### src/rtl/sel_dispatch_pkg.sv
// Shared types and helpers for the selector dispatch controller.
package sel_dispatch_pkg;

  typedef enum logic [1:0] {
    IDLE      = 2'd0,
    SETUP     = 2'd1,
    DRIVE     = 2'd2,
    WAIT_FREE = 2'd3
  } sel_dispatch_state_t;

  localparam int DEFAULT_TIMEOUT_CYC = 255;

  // Destination index width; a two-port selector still needs one bit.
  function automatic int idxWidth(input int numPorts);
    return (numPorts <= 2) ? 1 : $clog2(numPorts);
  endfunction

endpackage

### src/rtl/sel_dispatch_fifo.sv
// Synchronous job FIFO; full/empty/count derive from the registered count only.
module sel_dispatch_fifo #(
  parameter int DEPTH = 4,
  parameter int WIDTH = 1
) (
  input  logic                     clk,
  input  logic                     rstn,
  input  logic                     push,
  input  logic                     pop,
  input  logic [WIDTH-1:0]         wrData,
  output logic [WIDTH-1:0]         rdData,
  output logic                     full,
  output logic                     empty,
  output logic [$clog2(DEPTH):0]   count
);
  localparam int PTR_W = $clog2(DEPTH);

  logic [WIDTH-1:0] mem [DEPTH];
  logic [PTR_W-1:0] wrPtr, rdPtr;
  logic             doPush, doPop;

  assign full   = (count == (PTR_W+1)'(DEPTH));
  assign empty  = (count == '0);
  assign rdData = mem[rdPtr];
  // A pop in the same cycle never makes room for a push when full.
  assign doPush = push && !full;
  assign doPop  = pop && !empty;

  always_ff @(posedge clk or negedge rstn) begin
    if (!rstn) begin
      wrPtr <= '0;
      rdPtr <= '0;
      count <= '0;
    end else begin
      if (doPush) wrPtr <= wrPtr + 1'b1;
      if (doPop)  rdPtr <= rdPtr + 1'b1;
      case ({doPush, doPop})
        2'b10:   count <= count + 1'b1;
        2'b01:   count <= count - 1'b1;
        default: count <= count;
      endcase
    end
  end

  always_ff @(posedge clk) begin
    if (doPush) mem[wrPtr] <= wrData;
  end

endmodule

### src/rtl/sel_dispatch_ctrl.sv
// Dispatch controller: queues destination jobs, drives a one-hot select, one drive
// pulse per job, holds select until free. Optional watchdog: SEL_DISPATCH_TIMEOUT_EN.
module sel_dispatch_ctrl
  import sel_dispatch_pkg::*;
#(
  parameter int NUM_PORTS   = 2,
  parameter int IDX_W       = idxWidth(NUM_PORTS),
  parameter int FIFO_DEPTH  = 4,
  parameter int SETUP_CYC   = 1,
  parameter int TIMEOUT_CYC = DEFAULT_TIMEOUT_CYC
) (
  input  logic                 clk,
  input  logic                 rstn,
  input  logic                 i_req_valid,
  output logic                 o_req_ready,
  input  logic [IDX_W-1:0]     i_req_dest,
  output logic [NUM_PORTS-1:0] o_select,
  output logic                 o_drive,
  input  logic                 i_free,
  output logic                 o_busy,
  output logic [15:0]          o_issued,
  output logic                 o_err
);

  if (NUM_PORTS < 2 || NUM_PORTS > 8 || FIFO_DEPTH < 2 ||
      SETUP_CYC < 0 || SETUP_CYC > 15 || TIMEOUT_CYC < 1) begin : gParamCheck
    $error("sel_dispatch_ctrl: parameter out of range");
  end

  sel_dispatch_state_t state, nextState;
  logic [IDX_W-1:0]            headDest;
  logic                        fifoFull, fifoEmpty, fifoPop;
  logic [$clog2(FIFO_DEPTH):0] fifoCount;
  logic [3:0]                  setupCnt;
  logic                        badDest, timeoutHit;

  function automatic logic [NUM_PORTS-1:0] selDecode(input logic [IDX_W-1:0] d);
    logic [NUM_PORTS-1:0] s;
    s = '0;
    for (int i = 0; i < NUM_PORTS; i++)
      if (d == IDX_W'(i)) s[i] = 1'b1;
    return s;
  endfunction

  sel_dispatch_fifo #(.DEPTH(FIFO_DEPTH), .WIDTH(IDX_W)) uFifo (
    .clk    (clk),
    .rstn   (rstn),
    .push   (i_req_valid),
    .pop    (fifoPop),
    .wrData (i_req_dest),
    .rdData (headDest),
    .full   (fifoFull),
    .empty  (fifoEmpty),
    .count  (fifoCount)
  );

  assign o_req_ready = !fifoFull;
  assign o_busy      = (state != IDLE) || (fifoCount != '0);
  assign badDest     = int'(headDest) >= NUM_PORTS;

`ifdef SEL_DISPATCH_TIMEOUT_EN
  logic [15:0] waitCnt;

  always_ff @(posedge clk or negedge rstn) begin
    if (!rstn)                  waitCnt <= '0;
    else if (state != WAIT_FREE) waitCnt <= '0;
    else                        waitCnt <= waitCnt + 16'd1;
  end

  assign timeoutHit = (state == WAIT_FREE) && !i_free &&
                      (waitCnt == 16'(TIMEOUT_CYC - 1));
`else
  assign timeoutHit = 1'b0;
`endif

  always_comb begin
    nextState = state;
    fifoPop   = 1'b0;
    case (state)
      IDLE: begin
        if (!fifoEmpty) begin
          fifoPop = 1'b1;
          if (!badDest) nextState = SETUP;
        end
      end
      SETUP:     if (setupCnt <= 4'd1) nextState = DRIVE;
      DRIVE:     nextState = WAIT_FREE;
      WAIT_FREE: if (i_free || timeoutHit) nextState = IDLE;
      default:   nextState = IDLE;
    endcase
  end

  always_ff @(posedge clk or negedge rstn) begin
    if (!rstn) begin
      state    <= IDLE;
      o_select <= '0;
      o_drive  <= 1'b0;
      o_issued <= '0;
      o_err    <= 1'b0;
      setupCnt <= '0;
    end else begin
      state   <= nextState;
      o_drive <= (nextState == DRIVE);
      if (state == DRIVE) o_issued <= o_issued + 16'd1;
      if (fifoPop) begin
        if (badDest) begin
          o_err <= 1'b1;
        end else begin
          o_select <= selDecode(headDest);
          setupCnt <= 4'(SETUP_CYC);
        end
      end else if (state == SETUP && setupCnt > 4'd1) begin
        setupCnt <= setupCnt - 4'd1;
      end
      // Select is released on free or watchdog expiry, never earlier.
      if (state == WAIT_FREE && nextState == IDLE) o_select <= '0;
      if (timeoutHit) o_err <= 1'b1;
    end
  end

endmodule

### config.mk
export PLATFORM = asap7
export DESIGN_NAME = sel_dispatch_ctrl
export DESIGN_NICKNAME = d
export VERILOG_FILES = /design/src/rtl/sel_dispatch_pkg.sv /design/src/rtl/sel_dispatch_fifo.sv /design/src/rtl/sel_dispatch_ctrl.sv
export SDC_FILE = /design/constraint.sdc
export NUM_CORES = 1
export LEC_CHECK = 0
export BUFFER_PORTS_ARGS = -buffer_cell BUFx4_ASAP7_75t_R
export CORE_AREA = 1.2 1.2 9.4 9.6
export CORNER = WC
export CTS_CLUSTER_DIAMETER = 30
export CTS_CLUSTER_SIZE = 40
export DETAILED_ROUTE_END_ITERATION = 8
export DIE_AREA = 0 0 10.6 10.8
export PLACE_DENSITY = 0.59
export SLEW_MARGIN = 20
export SYNTH_ARGS = -nofsm -noshare
export SYNTH_HDL_FRONTEND = slang
export SYNTH_HIERARCHICAL = 1
export SYNTH_MINIMUM_KEEP_SIZE = 0
export SYNTH_SLANG_ARGS = --single-unit
### constraint.sdc
# times in ps, capacitances in fF
create_clock -name clk -period 760 [get_ports clk]
set_input_delay 38 -clock clk [delete_from_list [all_inputs] [get_ports clk]]
set_output_delay 38 -clock clk [all_outputs]
set_load 5 [all_outputs]
### asap7_excerpts/config.mk
# Some lines of asap7/config.mk
# A value set with ?= is a default, which the design's own settings replace.
export DONT_USE_CELLS          = *x1p*_ASAP7* *xp*_ASAP7*
export DONT_USE_CELLS          += SDF* ICG*
export IO_PLACER_H             ?= M4
export IO_PLACER_V             ?= M5
export MIN_ROUTING_LAYER       ?= M2
export MIN_CLK_ROUTING_LAYER   ?= M4
export MAX_ROUTING_LAYER       ?= M7
### asap7_excerpts/tech.lef
# Some lines of asap7/lef/asap7_tech_1x_201209.lef
LAYER M2
  TYPE ROUTING ;
  DIRECTION HORIZONTAL ;
  WIDTH 0.018 ;
  PITCH 0.045 0.036 ;
END M2
LAYER M3
  TYPE ROUTING ;
  DIRECTION VERTICAL ;
  PITCH 0.036 ;
  WIDTH 0.018 ;
END M3
LAYER M4
  TYPE ROUTING ;
  DIRECTION HORIZONTAL ;
  PITCH 0.048 ;
  WIDTH 0.024 ;
END M4
LAYER M5
  TYPE ROUTING ;
  DIRECTION VERTICAL ;
  PITCH 0.048 ;
  WIDTH 0.024 ;
END M5
LAYER M6
  TYPE ROUTING ;
  DIRECTION HORIZONTAL ;
  PITCH 0.064 ;
  WIDTH 0.032 ;
END M6
LAYER M7
  TYPE ROUTING ;
  DIRECTION VERTICAL ;
  PITCH 0.064 ;
  WIDTH 0.032 ;
  TYPE ROUTING ;
  DIRECTION VERTICAL ;
END M7
# Some lines of asap7/lef/asap7sc7p5t_28_R_1x_220121a.lef
SITE asap7sc7p5t
  CLASS CORE ;
  SIZE 0.054 BY 0.270 ;
END asap7sc7p5t
### asap7_excerpts/setRC.tcl
# Some lines of asap7/setRC.tcl
# Resistance in kohm and capacitance in fF, per um of wire. Final timing uses extracted values instead.
set_layer_rc -layer M2 -resistance 4.62311E-02 -capacitance 1.84542E-01
set_layer_rc -layer M3 -resistance 3.63251E-02 -capacitance 1.53955E-01
set_layer_rc -layer M4 -resistance 2.03083E-02 -capacitance 1.89434E-01
set_layer_rc -layer M5 -resistance 1.93005E-02 -capacitance 1.71593E-01
set_layer_rc -layer M6 -resistance 1.18619E-02 -capacitance 1.76146E-01
set_layer_rc -layer M7 -resistance 1.25311E-02 -capacitance 1.47030E-01
set_wire_rc -signal -resistance 3.23151E-02 -capacitance 1.73323E-01
set_wire_rc -clock -resistance 5.13971E-02 -capacitance 1.44549E-01
### asap7_excerpts/cells.lib
/* Parts of the Liberty data used for synthesis and timing (excerpt, values as in the source).
   Cells: for some kinds of gate, the type with the most total area after synthesis (run 1). It also
   covers part of the worst setup path after synthesis (run 1). Delay tables are given for some arcs
   of that path. Further tables are examples, with their first few index points only. Units and
   nominal conditions, the same in each file, are given once. Everything else is left out. */
/* asap7/lib/NLDM/asap7sc7p5t_AO_RVT_SS_nldm_211120.lib.gz */
library (asap7sc7p5t_AO_RVT_SS_nldm_211120) {
  delay_model : table_lookup;
  capacitive_load_unit (1,ff);
  leakage_power_unit : "1pW";
  time_unit : "1ps";
  voltage_unit : "1V";
  nom_temperature : 100;
  nom_voltage : 0.63;
  operating_conditions (PVT_0P63V_100C) {
    process : 1;
    temperature : 100;
    voltage : 0.63;
  }
  cell (AO21x1_ASAP7_75t_R) {
    area : 0.08748;
    leakage_power () {
      value : 1595.57;
    }
    pin (Y) {
      direction : output;
      function : "(A1 * A2) + (B)";
    }
    pin (A1) {
      direction : input;
      capacitance : 0.514506;
    }
    pin (A2) {
      direction : input;
      capacitance : 0.528252;
    }
    pin (B) {
      direction : input;
      capacitance : 0.529141;
    }
  }
}
/* asap7/lib/NLDM/asap7sc7p5t_INVBUF_RVT_SS_nldm_220122.lib.gz */
library (asap7sc7p5t_INVBUF_RVT_SS_nldm_211120) {
  lu_table_template (delay_template_7x7_x1) {
    variable_1 : input_net_transition;
    variable_2 : total_output_net_capacitance;
  }
  cell (BUFx6f_ASAP7_75t_R) {
    area : 0.1458;
    pin (Y) {
      direction : output;
      function : "A";
      timing () {
        related_pin : "A";
        timing_sense : positive_unate;
        timing_type : combinational;
        cell_fall (delay_template_7x7_x1) {
          index_1 ("5, 10, 20, 40, 80, 160, 320");
          index_2 ("2.88, 5.76, 11.52, 23.04, 46.08, 92.16, 184.32");
          values ( \
            "23.4347, 26.8166, 32.4494, 42.4492, 61.4884, 99.0754, 174.014", \
            "25.3251, 28.6431, 34.2268, 44.2316, 63.2571, 100.827, 175.808", \
            "28.8082, 32.1925, 37.8381, 47.8333, 66.8814, 104.484, 179.415", \
            "35.6888, 39.0962, 44.7122, 54.6717, 73.7153, 111.175, 186.126", \
            "45.8207, 49.4843, 55.4354, 65.6246, 84.6795, 122.125, 197.015", \
            "59.1864, 63.2342, 69.599, 80.1976, 99.4632, 136.81, 211.456", \
            "76.2117, 80.7925, 87.8708, 99.0524, 118.571, 156.154, 230.7" \
          );
        }
      }
    }
    pin (A) {
      direction : input;
      capacitance : 1.11924;
    }
  }
  cell (INVx1_ASAP7_75t_R) {
    area : 0.04374;
    leakage_power () {
      value : 707.158;
    }
    pin (Y) {
      direction : output;
      function : "!A";
    }
    pin (A) {
      direction : input;
      capacitance : 0.578766;
    }
  }
}
/* asap7/lib/NLDM/asap7sc7p5t_SEQ_RVT_SS_nldm_220123.lib */
library (asap7sc7p5t_SEQ_RVT_SS_nldm_220123) {
  power_lut_template (passive_power_template_7x1) {
    variable_1 : input_transition_time;
  }
  cell (DFFASRHQNx1_ASAP7_75t_R) {
    area : 0.37908;
    leakage_power () {
      value : 4004.39;
    }
    pin (QN) {
      direction : output;
      function : "IQN";
    }
    pin (CLK) {
      direction : input;
      capacitance : 0.433982;
      internal_power () {
        when : "(!D * !RESETN * !SETN * !QN)";
        rise_power (passive_power_template_7x1) {
          index_1 ("5, 10");
          values ( \
            "0.212268, 0.210696" \
          );
        }
      }
    }
    pin (D) {
      direction : input;
      capacitance : 0.527811;
    }
    pin (RESETN) {
      direction : input;
      capacitance : 0.704025;
    }
    pin (SETN) {
      direction : input;
      capacitance : 1.02641;
    }
    ff (IQN,IQNN) {
      clear : "!SETN";
      clocked_on : "CLK";
      next_state : "!D";
      preset : "!RESETN";
    }
  }
}
/* asap7/lib/NLDM/asap7sc7p5t_SIMPLE_RVT_SS_nldm_211120.lib.gz */
library (asap7sc7p5t_SIMPLE_RVT_SS_nldm_211120) {
  lu_table_template (delay_template_7x7_x1) {
    variable_1 : input_net_transition;
    variable_2 : total_output_net_capacitance;
  }
  cell (OR2x2_ASAP7_75t_R) {
    area : 0.08748;
    pin (Y) {
      direction : output;
      function : "(A) + (B)";
      timing () {
        related_pin : "A";
        timing_sense : positive_unate;
        timing_type : combinational;
        cell_rise (delay_template_7x7_x1) {
          index_1 ("5, 10, 20, 40, 80, 160, 320");
          index_2 ("1.44, 2.88, 5.76, 11.52, 23.04, 46.08, 92.16");
          values ( \
            "26.5047, 31.896, 41.6538, 60.4167, 97.4652, 171.341, 318.912", \
            "28.418, 33.8042, 43.5927, 62.2997, 99.3526, 173.225, 320.796", \
            "32.0433, 37.4156, 47.1806, 66.0498, 103.057, 176.985, 324.576", \
            "39.2447, 44.5833, 54.3322, 73.097, 110.187, 184.125, 331.714", \
            "50.5285, 55.9877, 65.806, 84.5862, 121.662, 195.559, 343.154", \
            "66.483, 72.3108, 82.182, 100.862, 137.936, 211.844, 359.441", \
            "88.6842, 95.2342, 105.67, 124.515, 161.561, 235.458, 383.061" \
          );
        }
      }
    }
    pin (A) {
      direction : input;
      capacitance : 0.473034;
    }
    pin (B) {
      direction : input;
      capacitance : 0.486821;
    }
  }
  cell (OR3x1_ASAP7_75t_R) {
    area : 0.08748;
    leakage_power () {
      value : 1201.74;
    }
    pin (Y) {
      direction : output;
      function : "(A) + (B) + (C)";
    }
    pin (A) {
      direction : input;
      capacitance : 0.549179;
    }
    pin (B) {
      direction : input;
      capacitance : 0.510903;
    }
    pin (C) {
      direction : input;
      capacitance : 0.511424;
    }
  }
  cell (XNOR2x2_ASAP7_75t_R) {
    area : 0.16038;
    leakage_power () {
      value : 3279.96;
    }
    pin (Y) {
      direction : output;
      function : "(A * B) + (!A * !B)";
    }
    pin (A) {
      direction : input;
      capacitance : 0.902191;
    }
    pin (B) {
      direction : input;
      capacitance : 0.858791;
    }
  }
}
Word-level counts from Yosys, hierarchy flattened
Memory sizes are Yosys's and may differ from the RTL's.
Index checks and enable logic that the tools add are counted.
- output and inout port bits: 22
- logic and storage cells: 54
- memories: 1
- latch bits: 0
- memory bits (read-only): 0
- bits of input ports: 5
- RAM bits: 4
- flip-flop bits (word level): 32
- div/mod/pow operators: 0
- shifts and indexed selects: 0
- multipliers: 0
- equality and inequality tests: 7
- multiplexer cells: 15
- add/sub/neg operators: 6
- reduce and logical (&&, ||, !) cells: 15
- bitwise operators: 0
- $lt $le $gt $ge: 2
- memories (name ; words ; bits a word ; read ports ; clocked after Yosys merged registers in ; write ports ; line ; source):
    uFifo.mem ; 4 ; 1 ; 1 ; 0 ; 1 ; sel_dispatch_fifo.sv:18 ; logic [WIDTH-1:0] mem [DEPTH];
- operators by type and width (cell ; count):
    adder 16 x 1 -> 16 bit (second input constant) ; 1
    2-to-1 mux 2 bit ; 5
    == test 2 bit (second input constant) ; 4
    2-to-1 mux 4 bit ; 2
    case mux 2 bit (4 select lines) ; 1
    nonzero test 2 bit ; 4
    2-to-1 mux 1 bit ; 6
    case mux 3 bit (2 select lines) ; 1
    adder 2 x 1 -> 2 bit (second input constant) ; 2
    == test 2 x 1 -> 1 bit (second input constant) ; 2
    > comparator 4 x 1 -> 1 bit (second input constant) ; 1
    <= comparator 4 x 1 -> 1 bit (second input constant) ; 1
    logical AND 1 bit ; 4
    logical NOT 2 bit ; 2
    subtractor 4 x 1 -> 4 bit (second input constant) ; 1
    adder 3 x 1 -> 3 bit (second input constant) ; 1
    == test 3 bit (second input constant) ; 1
    logical NOT 3 bit ; 1
    nonzero test 3 bit ; 1
    subtractor 3 x 1 -> 3 bit (second input constant) ; 1
    logical NOT 1 bit ; 2
    logical OR 1 bit ; 1

Longest topological paths before layout
Gate-level depths: netlist (run 1).
- depth after elaboration: 6
- mapped depth: 10
- depth with buffers taken out: 7

By module
Netlist (run 1), hierarchy kept.
- modules (own cells, without submodules) (module ; seq. area each (um^2) ; area each (um^2) ; times used ; cells an instance):
    sel_dispatch_ctrl ; 9.477 ; 18.619 ; 1 ; 119
    sel_dispatch_fifo ; 3.820 ; 8.967 ; 1 ; 68

Worst setup path before layout (run 1)
No wires, ideal clock.
- kind: reg2reg
- from: register uFifo.count[2]
- to: register uFifo.count[2]
- buffers on the path: 3
- stages on the path, launching flop included: 11
- arrival time: 466.2 ps
- required time: 749.4 ps
- clock period less this slack: 476.7 ps
- slack: 283.3 ps
- setup time: 10.6 ps
- cell sequence: DFFASRHQNx1 BUFx6f AND3x1 BUFx3 OR2x2 INVx1 OR2x2 OR2x6 OR3x1 OA211x2 BUFx6f
- word-level cells in the longest chain between the ends: 6
- elaborated cells between the ends (all ways): 14
- RTL lines (element ; line ; source):
    start: declaration ; sel_dispatch_fifo.sv:14 ; output logic [$clog2(DEPTH):0] count
    start signal: assignment ; sel_dispatch_fifo.sv:38 ; 2'b10: count <= count + 1'b1;
    start signal: assignment ; sel_dispatch_fifo.sv:39 ; 2'b01: count <= count - 1'b1;
    start signal: assignment ; sel_dispatch_fifo.sv:40 ; default: count <= count;
    logical NOT 3 bit * ; sel_dispatch_fifo.sv:23 ; assign empty = (count == '0);
    net fifoEmpty ; sel_dispatch_ctrl.sv:32 ; logic fifoFull, fifoEmpty, fifoPop;
    2-to-1 mux 1 bit * ; sel_dispatch_ctrl.sv:81 ; if (!fifoEmpty) begin
    2-to-1 mux 1 bit * ; sel_dispatch_ctrl.sv:79 ; case (state)
    net fifoPop ; sel_dispatch_ctrl.sv:32 ;
    logical AND 1 bit * ; sel_dispatch_fifo.sv:27 ; assign doPop = pop && !empty;
    == test 2 x 1 -> 1 bit / == test 2 bit (equally long branches) ; sel_dispatch_fifo.sv:37 ; case ({doPush, doPop})
    case mux 3 bit (2 select lines) / nonzero test 2 bit (equally long branches) ; - ;
Mark *: on every way through the listed nets, which the timed path passes. The rest lies on a longest branch.
A chain may end at the register's enable or synchronous reset.

Final worst setup path (run 1)
Ends and elaborated chain as after synthesis.

Cells and area after synthesis (run 1), for the excerpt's cell types
- cells by type (cell type ; count ; total area (um^2)):
    DFFASRHQNx1 ; 32 ; 12.131
    XNOR2x2 ; 17 ; 2.726
    INVx1 ; 36 ; 1.575
    OR3x1 ; 11 ; 0.962
    AO21x1 ; 10 ; 0.875
    BUFx6f ; 4 ; 0.583
    OR2x2 ; 6 ; 0.525
    types not in the excerpt (27) ; 71 ; 8.209
    total ; 187 ; 27.585

Slew, load and delay along the worst setup path after synthesis (run 1)
No wires, ideal clock.
- kind: reg2reg
- launch clock arrival: 0.0 ps
- arc by arc (cell type ; arc ; edge in and out ; slew at the input (ps) ; load (fF) ; arc delay (ps) ; arrival at the output (ps)):
    DFFASRHQNx1 ; CLK -> QN ; rise -> rise ; 0.0 ; 1.12 ; 78.1 ; 78.1
    BUFx6f ; A -> Y ; rise -> rise ; 36.4 ; 5.42 ; 34.8 ; 112.9
    AND3x1 ; B -> Y ; rise -> rise ; 19.7 ; 0.59 ; 36.2 ; 149.1
    BUFx3 ; A -> Y ; rise -> rise ; 19.7 ; 3.87 ; 33.1 ; 182.1
    OR2x2 ; A -> Y ; rise -> rise ; 24.7 ; 2.88 ; 39.1 ; 221.2
    INVx1 ; A -> Y ; rise -> fall ; 27.2 ; 3.76 ; 31.3 ; 252.5
    OR2x2 ; B -> Y ; fall -> fall ; 41.8 ; 1.44 ; 45.5 ; 298.0
    OR2x6 ; B -> Y ; fall -> fall ; 18.9 ; 2.96 ; 42.9 ; 340.9
    OR3x1 ; C -> Y ; fall -> fall ; 18.3 ; 0.36 ; 43.2 ; 384.1
    OA211x2 ; B -> Y ; fall -> fall ; 16.5 ; 1.12 ; 55.0 ; 439.1
    BUFx6f ; A -> Y ; fall -> fall ; 22.9 ; 0.52 ; 27.0 ; 466.2
- arrival time: 466.2 ps
- required time: 749.4 ps
- slack: 283.3 ps

==> impl_results.md, run 1 <==
* Tcrit/Tclk final at 0.6609
* Chip height at 10.80 um
* First-pass DRT Iterations at 2
* Global-route wire length before repair at 743 um
* Data arrival, critical path at 580 ps
* H-tree depth reported by CTS at 2
* Count leader, synth: INVx1
* Routed WL per cell at 1.423 um
* DRT antenna net count at 0
* Layout Nets at 254
* # port buffers at 25
* Final min period at 502.3 ps
* Post-Syn Instances at 187
* Final Max Slew Viols at 0
* CTS buffer count at 5
* Share of cells above drive strength 1 at 0.3160
* RSZ-0062 raised after global routing: false
* Crit end category: flop
* Clock Skews at 6.788 ps
* Synth cell count leaders: INVx1 (36), DFFASRHQNx1 (32), XNOR2x2 (17)
* Final Hold Fails at 0
* Hold/Removal Path Class: in2reg
* Sequential area share after synthesis at 0.4820
* TNS Setup at 0 ps
* Top_reg_cell synth: DFFASRHQNx1
* Area growth, synth to finish at 22.46%
* Synth area leader: DFFASRHQNx1
* Core outline area at 66.05 um2
* Synthesized cell area at 27.59 um2
* CP Class: reg2reg
* LEAKAGE at 355.7 nW
* Yosys warning count at 33
* Slew @ Worst Pin at 114.6 ps
* CP Launch Type: flop
* Vias in the first global route at 1673
* Placed wire-length estimate at 332.5 um
* CP Max Fanout at 8
* Worst-Skew Late Latency at 76 ps
* FF+latch area at 13.30 um2
* Outcome: completed
* Top post-synthesis cells by area: DFFASRHQNx1 (44%), XNOR2x2 (9.9%), INVx1 (5.7%), DFFHQNx1 (4.2%), OR3x1 (3.5%)
* Vias at 1727
* Routability congestion estimate at 0.5372
* CP Data Required Time at 838 ps
* Synthesis-stage register bit count at 36
* # diodes at 0
* Largest net degree at the start of global routing at 33
* Clock transition at path regs at 49 ps
* Row cnt at 30
* Final WL at 441 um
* Setup Fix Bufs, Post-CTS at 0
* PD cells at 5328 mW/mm2
* Clk root buf: BUFx2
* Detailed Route Iter0 Violations at 28
* Netlist cell types at 34
* Post-synth top area share at 0.4397
* # IOs at 27
* Via density at 5.571
* Max_cap viols at 0
* Final Core Density at 0.5115
* Remaining Overflow, GRT at 0
* Fmax at 1.991 GHz
* Area of the multi-input gates at 11.78 um2
* Starting Density at 0.4177
* Setup Viol. Count Final at 0
* Die Area at 114.5 um2
* Fraction of registers with async set/reset at 0.8889
* Clk sinks at 36
* TritonCTS clock tree: done
* Max transition margin at 0.6419
* Max rail drop VDD at 1151 uV
* Layout filler cell count at 363
* Mapped Avg Cell Area at 0.1475 um2
* Chip width at 10.60 um
* CTS Buffer Depth at 2
* Gr usage total at 0.05094
* DRC viols at 0
[sequential cells by signal, indices dropped and copies added, names as in the netlist]
name	count
o_issued	16
uFifo/rdPtr	2
uFifo/wrPtr	2
state	2
o_select	2
setupCnt	4
uFifo/mem	4
o_drive	1
uFifo/count	3
[where the power goes]
| part | switching (W) | internal [W] | total [W] |
|---|---|---|---|
| sequential | 0.0000162 | 0.0000563 | 0.0000726 |
| combinational | 0.0000405 | 0.0000424 | 0.0000832 |
| clock | 0.0000135 | 0.0000107 | 0.0000242 |
| total | 0.0000703 | 0.000109 | 0.000180 |
[worst max-delay path, stage by stage (launching register included)]
cell,delay (ps)
DFFASRHQNx1,139
AND3x1,81
OR2x2,56
INVx1,36
OR2x2,48
OR2x6,43
OR3x1,44
OA211x2,54
[through the flow]
step / worst slack [ps] / power [W] / instance area (um2) / cells / hold WS [ps]
after global routing: 241.1 / 0.0001879 / 33.78 / 310 / 7.963
after global placement: 266.3 / 0.0001563 / 32.46 / 296 / 69.38
after CTS: 257.6 / 0.0001810 / 33.36 / 307 / 11.62
after detailed placement: 259.6 / 0.0001567 / 32.46 / 296 / 69.54
final: 257.7 / 0.0001800 / 33.78 / 310 / 15.60
after floorplan: 283.3 / 0.0001436 / 28.90 / 217 / 9.752
[per-layer routing]
layer	track usage	vias to the layer above	wire [um]
M7	0	-	0
M6	0	0	0
M5	0.01685	0	14
M4	0.02339	15	36
M3	0.1009	76	207
M2	0.1081	949	183
M1	-	687	-
[cell type report]
type                            instances  area share
Tap cell                               60     0.05179
Multi-Input combinational cell        105      0.3487
Tie cell                               33     0.04273
Inverter                               37     0.04834
Timing Repair Buffer                   31     0.09452
Clock buffer                            8     0.02028
Sequential cell                        36      0.3936
[cell usage in the layout (no fill, tap or decap)]
cell	instances
DFFASRHQNx1	32
DFFHQNx1	4
NOR2x1	10
AO21x1	10
TIEHIx1	32
AND5x1	1
INVx1	36
BUFx2	11
NAND2x1	6
BUFx6f	1
AOI21x1	3
OR5x1	3
OAI21x1	2
OR4x2	1
AND3x1	3
OR2x2	6
OA21x2	2
XOR2x2	1
BUFx4	25
TIELOx1	1
AND2x2	5
OA211x2	4
BUFx8	1
BUFx10	1
OR3x1	11
OA222x2	1
AND4x1	3
XNOR2x2	17
NAND3x1	1
OR2x6	1
XNOR2x1	3
AND4x2	1
INVx2	1
AO221x1	1
OR4x1	8
AOI211x1	1
[cells by family after synthesis]
logic type | synth area share
AND/OR/NAND/NOR | 0.2082
buffers and inverters | 0.08615
flip-flops | 0.4820
AO/OA/AOI/OAI | 0.09514
XOR/XNOR | 0.1237
other | 0.004757
[final timing paths]
check / start / cells past startpoint / slack (ps) / endpoint
hold / removal: i_free / 3 / 16 / state[1]
setup / recovery: uFifo/count[2] / 7 / 258 / uFifo/count[2]
min in group asynchronous: rstn / 4 / 25 / o_issued[7]
max in group asynchronous: rstn / 6 / 616 / o_issued[1]
setup reg to reg: uFifo/count[2] / 7 / 258 / uFifo/count[2]
hold reg to reg: uFifo/mem[0] / 2 / 98 / uFifo/mem[0]
[repair_timing]
action / in CTS / in global routing
gates resized for setup: 0 / 0
hold buffers: 3 / 1
endpoints found under the setup margin: 0 / 0
hold endpoints to repair: 33 / 5
(Power assumes the default switching activity.)
==> run 2: changes to the inputs <==
--- a/config.mk
+++ b/config.mk
@@ -5,13 +5,14 @@
 export SDC_FILE = /design/constraint.sdc
 export NUM_CORES = 1
 export LEC_CHECK = 0
+export ABC_AREA = 1
 export BUFFER_PORTS_ARGS = -buffer_cell BUFx4_ASAP7_75t_R
-export CORE_AREA = 1.2 1.2 9.4 9.6
+export CORE_AREA = 1.2 1.2 9.9 10.1
 export CORNER = WC
 export CTS_CLUSTER_DIAMETER = 30
 export CTS_CLUSTER_SIZE = 40
 export DETAILED_ROUTE_END_ITERATION = 8
-export DIE_AREA = 0 0 10.6 10.8
+export DIE_AREA = 0 0 11.1 11.3
 export PLACE_DENSITY = 0.59
 export SLEW_MARGIN = 20
 export SYNTH_ARGS = -nofsm -noshare
==> constraint.sdc (replaced) <==
# times in ps, capacitances in fF
create_clock -name clk -period 515 [get_ports clk]
set_input_delay 25.75 -clock clk [delete_from_list [all_inputs] [get_ports clk]]
set_output_delay 25.75 -clock clk [all_outputs]
set_load 5 [all_outputs]
==> run 2 against run 1 <==
Against the previous run: sequential share of layout area shrank 4.1 points; design area up 12%; global-route usage grew 0.056 points; wire length rose by 10%; largest cell class is now multi-input combinational cells; critical path type unchanged.
==> impl_results.md, run 2 <==
* Outcome: completed
* Clock Skews at 7.538 ps
* Vias at 1871
* Pre-CTS setup slack at 56.04 ps
* Reg2reg start: uFifo/count[1]
* PD cells at 8699 mW/mm2
* Synthesized cell area at 31.43 um2
* Pint at 0.0001866 W
* Worst Setup SP: uFifo/count[1]
* Global-route wire length before repair at 825 um
* Setup Viol. Count Final at 0
* H-tree depth reported by CTS at 2
* Synth area leader: DFFASRHQNx1
* Sequential area share after synthesis at 0.4230
* Fraction of registers with async set/reset at 0.8889
* Tcrit/Tclk final at 0.8930
* Clock transition at path regs at 51 ps
* Layout Nets at 291
* Yosys warning count at 33
* Synthesis-stage register bit count at 36
* Slew @ Worst Pin at 222.9 ps
* Max rail drop VDD at 1976 uV
* Clock Power Share at 0.114
* Most common cell after layout, fill and taps aside: INVx1
* CP Class: reg2reg
* First-pass DRT Iterations at 3
* Remaining Overflow, GRT at 0
* Mapped Avg Cell Area at 0.1403 um2
* Placed cell area at 36.80 um2
* Biggest regs: o_issued x16, setupCnt x4, uFifo/mem x4
* Max transition margin at 0.3036
* Post-synth top area share at 0.3859
* XOR/XNOR Fraction of Synth Area at 0.08766
* Post-synthesis adder-cell area fraction at 0
* Final WL at 486 um
* Top post-synthesis cells by area: DFFASRHQNx1 (39%), XOR2x2 (7.7%), NAND2x1 (6.4%), NOR2x1 (5.6%), INVx1 (5.4%)
* DRC viols at 0
* Final min period at 459.9 ps
* Synth cell count leaders: INVx1 (39), DFFASRHQNx1 (32), NAND2x1 (23)
* Logic gate share of total power at 0.528
* RSZ-0062 raised after global routing: false
* Simple-Gate Fraction of Synth Area at 0.2992
* Layout filler cell count at 430
* # port buffers at 25
* Routed WL per cell at 1.385 um
* Sw Share at 0.4305
* Hold Startpoint: i_free
* Chip width at 11.10 um
* Final Hold Fails at 0
* NetSw at 0.0001413 W
* TNS Setup at 0 ps
* TritonCTS clock tree: done
* Die Area at 125.4 um2
* Max_cap viols at 0
* Crit end category: flop
* Hold/Removal Path Class: in2reg
* Post-Syn Instances at 224
* Count leader, synth: INVx1
* Sequential share of power at 0.358
* Fmax at 2.174 GHz
* Most frequent cells in the layout: INVx1 (39), DFFASRHQNx1 (32), TIEHIx1 (32)
* LEAKAGE at 372.0 nW
* CP Max Fanout at 6
* Detailed Route Iter0 Violations at 35
* Worst-Skew Late Latency at 77 ps
* CTS Buffer Depth at 2
* Clk sinks at 36
* Chip height at 11.30 um
* Share of cells above drive strength 1 at 0.3275
* Top_reg_cell synth: DFFASRHQNx1
* Via density at 5.330
* # diodes at 0
* CTS buffer count at 5
* Compound-Gate Fraction of Synth Area at 0.09462
* Data arrival, critical path at 514 ps
* Gr usage total at 0.05150
* Biggest register: o_issued
* Placed cell count at 340
* Final instance area at 37.73 um2
* CP Data Required Time at 569 ps
* Largest net degree at the start of global routing at 33
* Starting Density at 0.4211
* Final Max Slew Viols at 0
* Setup Fix Bufs, Post-CTS at 0
* Placed wire-length estimate at 386 um
* Largest register FFs at 16
* Layout Cells excl Fill at 351
* Row cnt at 32
* Area growth, synth to finish at 20.04%
* Largest family of logic cells by synthesized area: simple AND/OR/NAND/NOR gates
* Post-route setup slack at 55.10 ps
* Vias in the first global route at 1876
* Netlist cell types at 34
* Routability congestion estimate at 0.5514
* CP Launch Type: flop
* # IOs at 27
* Core outline area at 74.65 um2
* Clk root buf: BUFx2
* DRT antenna net count at 0
-- run 2: cell type report --
class,count,area [um2],share of cell area
clock buffer,8,0.7144,0.01893
tap,64,1.866,0.04946
tie,33,1.443,0.03825
inverter,50,2.435,0.06453
multi-input combinational,131,15.13,0.4011
timing repair buffer,29,2.843,0.07535
sequential,36,13.30,0.3524
-- run 2: final timing paths --
path | to | slack (ps) | cells past startpoint
worst min register to register | o_issued[5] | 91 | 1
min in group asynchronous | o_issued[7] | 38 | 3
worst min-delay path | state[0] | 14 | 4
max in group asynchronous | uFifo/count[2] | 423 | 3
worst max-delay path | uFifo/count[2] | 55 | 8
worst max register to register | uFifo/count[2] | 55 | 8
-- run 2: through the flow --
step	utilization	hold WS (ps)	total power, W
6_report	0.5055	14.13	0.0003283
5_1_grt	0.5055	9.435	0.0003427
4_1_cts	0.5055	11.28	0.0003311
3_5_place_dp	0.4930	58.16	0.0002936
3_3_place_gp	0.4930	58.99	0.0002932
2_1_floorplan	-	-2.498	0.0002669
-- run 2: cells by family after synthesis --
kind of cell    count (synthesis)
simple gates                   86
buf+inv                        54
flops                          36
compound gates                 28
xor+xnor                       17
other cells                     3
-- run 2: what timing repair did --
item / in CTS / in global routing
resized for setup: 0 / 0
setup endpoints to repair: 0 / 0
hold buffers: 3 / 0
endpoints found under the hold margin: 33 / 0
-- run 2: critical path, cell delays in order (launching register included) --
cell and delay (ps):
DFFASRHQNx1 126, NAND2x2 49, NOR2x1 22, INVx1 15
AND3x1 61, OAI21x1 58, NAND2x1 37, OAI21x1 20
XOR2x2 49
-- run 2: per-layer routing --
| metal | wire (um) | vias to the layer above | global-route usage |
|---|---|---|---|
| M1 | - | 762 | - |
| M2 | 193 | 1029 | 0.1068 |
| M3 | 251 | 62 | 0.1084 |
| M4 | 22 | 18 | 0.01574 |
| M5 | 19 | 0 | 0.01931 |
| M6 | 0 | 0 | 0 |
| M7 | 0 | - | 0 |
-- run 2: power by group through the flow --
stage / Sequential (W) / Combinational [W] / Clock [W]
after global routing: 0.000120 / 0.000182 / 0.0000405
after global placement: 0.000119 / 0.000174 / 0
final: 0.000117 / 0.000173 / 0.0000374
after CTS: 0.000118 / 0.000175 / 0.0000387
after detailed placement: 0.000120 / 0.000174 / 0
after floorplan: 0.000117 / 0.000150 / 0
==> run 3: changes to the inputs <==
--- a/config.mk
+++ b/config.mk
@@ -5,14 +5,13 @@
 export SDC_FILE = /design/constraint.sdc
 export NUM_CORES = 1
 export LEC_CHECK = 0
-export ABC_AREA = 1
 export BUFFER_PORTS_ARGS = -buffer_cell BUFx4_ASAP7_75t_R
-export CORE_AREA = 1.2 1.2 9.9 10.1
+export CORE_AREA = 1.2 1.2 9.4 9.6
 export CORNER = WC
 export CTS_CLUSTER_DIAMETER = 30
 export CTS_CLUSTER_SIZE = 40
 export DETAILED_ROUTE_END_ITERATION = 8
-export DIE_AREA = 0 0 11.1 11.3
+export DIE_AREA = 0 0 10.6 10.8
 export PLACE_DENSITY = 0.59
 export SLEW_MARGIN = 20
 export SYNTH_ARGS = -nofsm -noshare
==> run 3 against run 2 <==
Against the previous run: non-clock buffer count up 4; fmax up 4.0%; clock-buffer cell count down 1; flip-flop and latch count unchanged; largest cell class is now flip-flops and latches; largest power group unchanged.
==> impl_results.md, run 3 (same netlist as run 1, synthesis figures left out) <==
* Layout Nets at 256
* Sequential share of power at 0.387
* Area growth, synth to finish at 22.36%
* PD cells at 8022 mW/mm2
* Pint at 0.0001650 W
* Clk sinks at 36
* TritonCTS clock tree: done
* CP cell instances: NAND2x1 > OR2x2 > INVx1 > OR2x2 > OR2x6 > OR3x1 > OA211x2
* M2 Wirelength at 172 um
* Vias in the first global route at 1661
* Clk root buf: BUFx2
* CP Max Fanout at 6
* Setup Viol. Count Final at 0
* Vias at 1755
* Most frequent cells in the layout: INVx1 (36), DFFASRHQNx1 (32), TIEHIx1 (32)
* Chip height at 10.80 um
* TNS Setup at 0 ps
* Die Area at 114.5 um2
* Max rail drop VDD at 1744 uV
* CTS buffer count at 5
* Max incr delay on CP at 127 ps
* Clock Power Share at 0.141
* RSZ-0062 raised after global routing: false
* CTS Buffer Depth at 2
* Max_cap viols at 0
* NetSw at 0.0001054 W
* CP Data Required Time at 589 ps
* Worst hold slack at 15.92 ps
* Largest net degree at the start of global routing at 33
* Area of the multi-input gates at 11.78 um2
* Setup Fix Bufs, Post-CTS at 0
* Clock transition at path regs at 49 ps
* WL M3 at 232 um
* Final Hold Fails at 0
* Outcome: completed
* # port buffers at 25
* Post-CTS sizing at 0
* Share of cells above drive strength 1 at 0.3187
* FF+latch area at 13.30 um2
* Chip width at 10.60 um
* CTS Hold Bufs at 4
* Via density at 5.643
* Largest register FFs at 16
* Routability congestion estimate at 0.5378
* Max transition margin at 0.3095
* Routed wl M4 at 40 um
* Remaining Overflow, GRT at 0
* Final Max Slew Viols at 0
* Cell mode on critical path: OR2x2
* Logic gate share of total power at 0.472
* Clock Skews at 7.233 ps
* # diodes at 0
* First-pass DRT Iterations at 2
* LEAKAGE at 354.4 nW
* Starting Density at 0.4177
* Crit end category: flop
* Sw Share at 0.3892
* Hold/Removal Path Class: in2reg
* Detailed Route Iter0 Violations at 31
* Slew @ Worst Pin at 221.0 ps
* Gr usage total at 0.05167
* Tcrit/Tclk final at 0.8585
* Biggest regs: o_issued x16, setupCnt x4, uFifo/mem x4
* Placed wire-length estimate at 349.9 um
* H-tree depth reported by CTS at 2
* CP Class: reg2reg
* Fmax at 2.262 GHz
* Row cnt at 30
* # IOs at 27
* Final min period at 442.1 ps
* CP Launch Type: flop
* Routed WL per cell at 1.476 um
* Core outline area at 66.05 um2
* Global-route wire length before repair at 751 um
* Data arrival, critical path at 516 ps
* Final WL at 459 um
* Layout filler cell count at 379
* DRT antenna net count at 0
* CP max-delay cell: DFFASRHQNx1
* Biggest register: o_issued
* Worst-Skew Late Latency at 77 ps
* Most common cell after layout, fill and taps aside: INVx1
* DRC viols at 0
## run 3: cell count changes in the layout (fill, tap and decap cells not counted), moves of 6 or more
cell	change
NOR2x2	-6
OR2x2	+6
XOR2x2	-14
OR4x1	+8
INVx2	-7
OR3x1	+8
NAND2x2	-6
NOR2x1	-10
XNOR2x2	+17
NAND2x1	-17
## run 3: worst paths after layout
| kind | cells past startpoint | end | slack (ps) | from |
|---|---|---|---|---|
| worst max-delay path | 7 | uFifo/count[2] | 73 | state[0] |
| worst min-delay path | 3 | uFifo/mem[3] | 16 | i_req_dest |
| worst max register to register | 7 | uFifo/count[2] | 73 | state[0] |
| worst min register to register | 1 | setupCnt[3] | 94 | setupCnt[3] |
| max in group asynchronous | 3 | o_drive | 424 | rstn |
| min in group asynchronous | 3 | o_issued[15] | 33 | rstn |
## run 3: through the flow
step	area, um2	cells	setup WS [ps]	util	total power [W]
global placement	32.67	299	84.10	0.4947	0.0002339
finish	33.75	311	72.85	0.5110	0.0002708
global route	33.75	311	58.86	0.5110	0.0002817
CTS	33.68	310	73.61	0.5099	0.0002723
floorplan	28.90	217	38.28	-	0.0002118
detailed placement	32.67	299	78.68	0.4947	0.0002343
## run 3: routing by layer
layer,track usage,share of wire
M2,0.1030,0.37
M3,0.1090,0.51
M4,0.02268,0.087
M5,0.01685,0.031
M6,0,0
M7,0,0
## run 3: final cells by class
cell class / count / area share
repair buffers: 33 / 0.09287
inverters: 37 / 0.04838
multi-input cells: 105 / 0.3490
tie cells: 33 / 0.04276
well taps: 60 / 0.05184
flip-flops and latches: 36 / 0.3940
clock buffers: 7 / 0.02117
## run 3: worst max-delay path, delay by kind of cell (launching register included)
family                 cells  cell delay [ps]
AO/OA/AOI/OAI              1               53
buffers and inverters      1               36
flip-flops                 1              127
AND/OR/NAND/NOR            5              222
## run 3: power groups by stage
stage	registers [W]	logic [W]	clock network [W]
6_report	0.000105	0.000128	0.0000381
5_1_grt	0.000107	0.000134	0.0000408
4_1_cts	0.000105	0.000128	0.0000391
3_5_place_dp	0.000107	0.000127	0
3_3_place_gp	0.000107	0.000127	0
2_1_floorplan	0.000103	0.000109	0
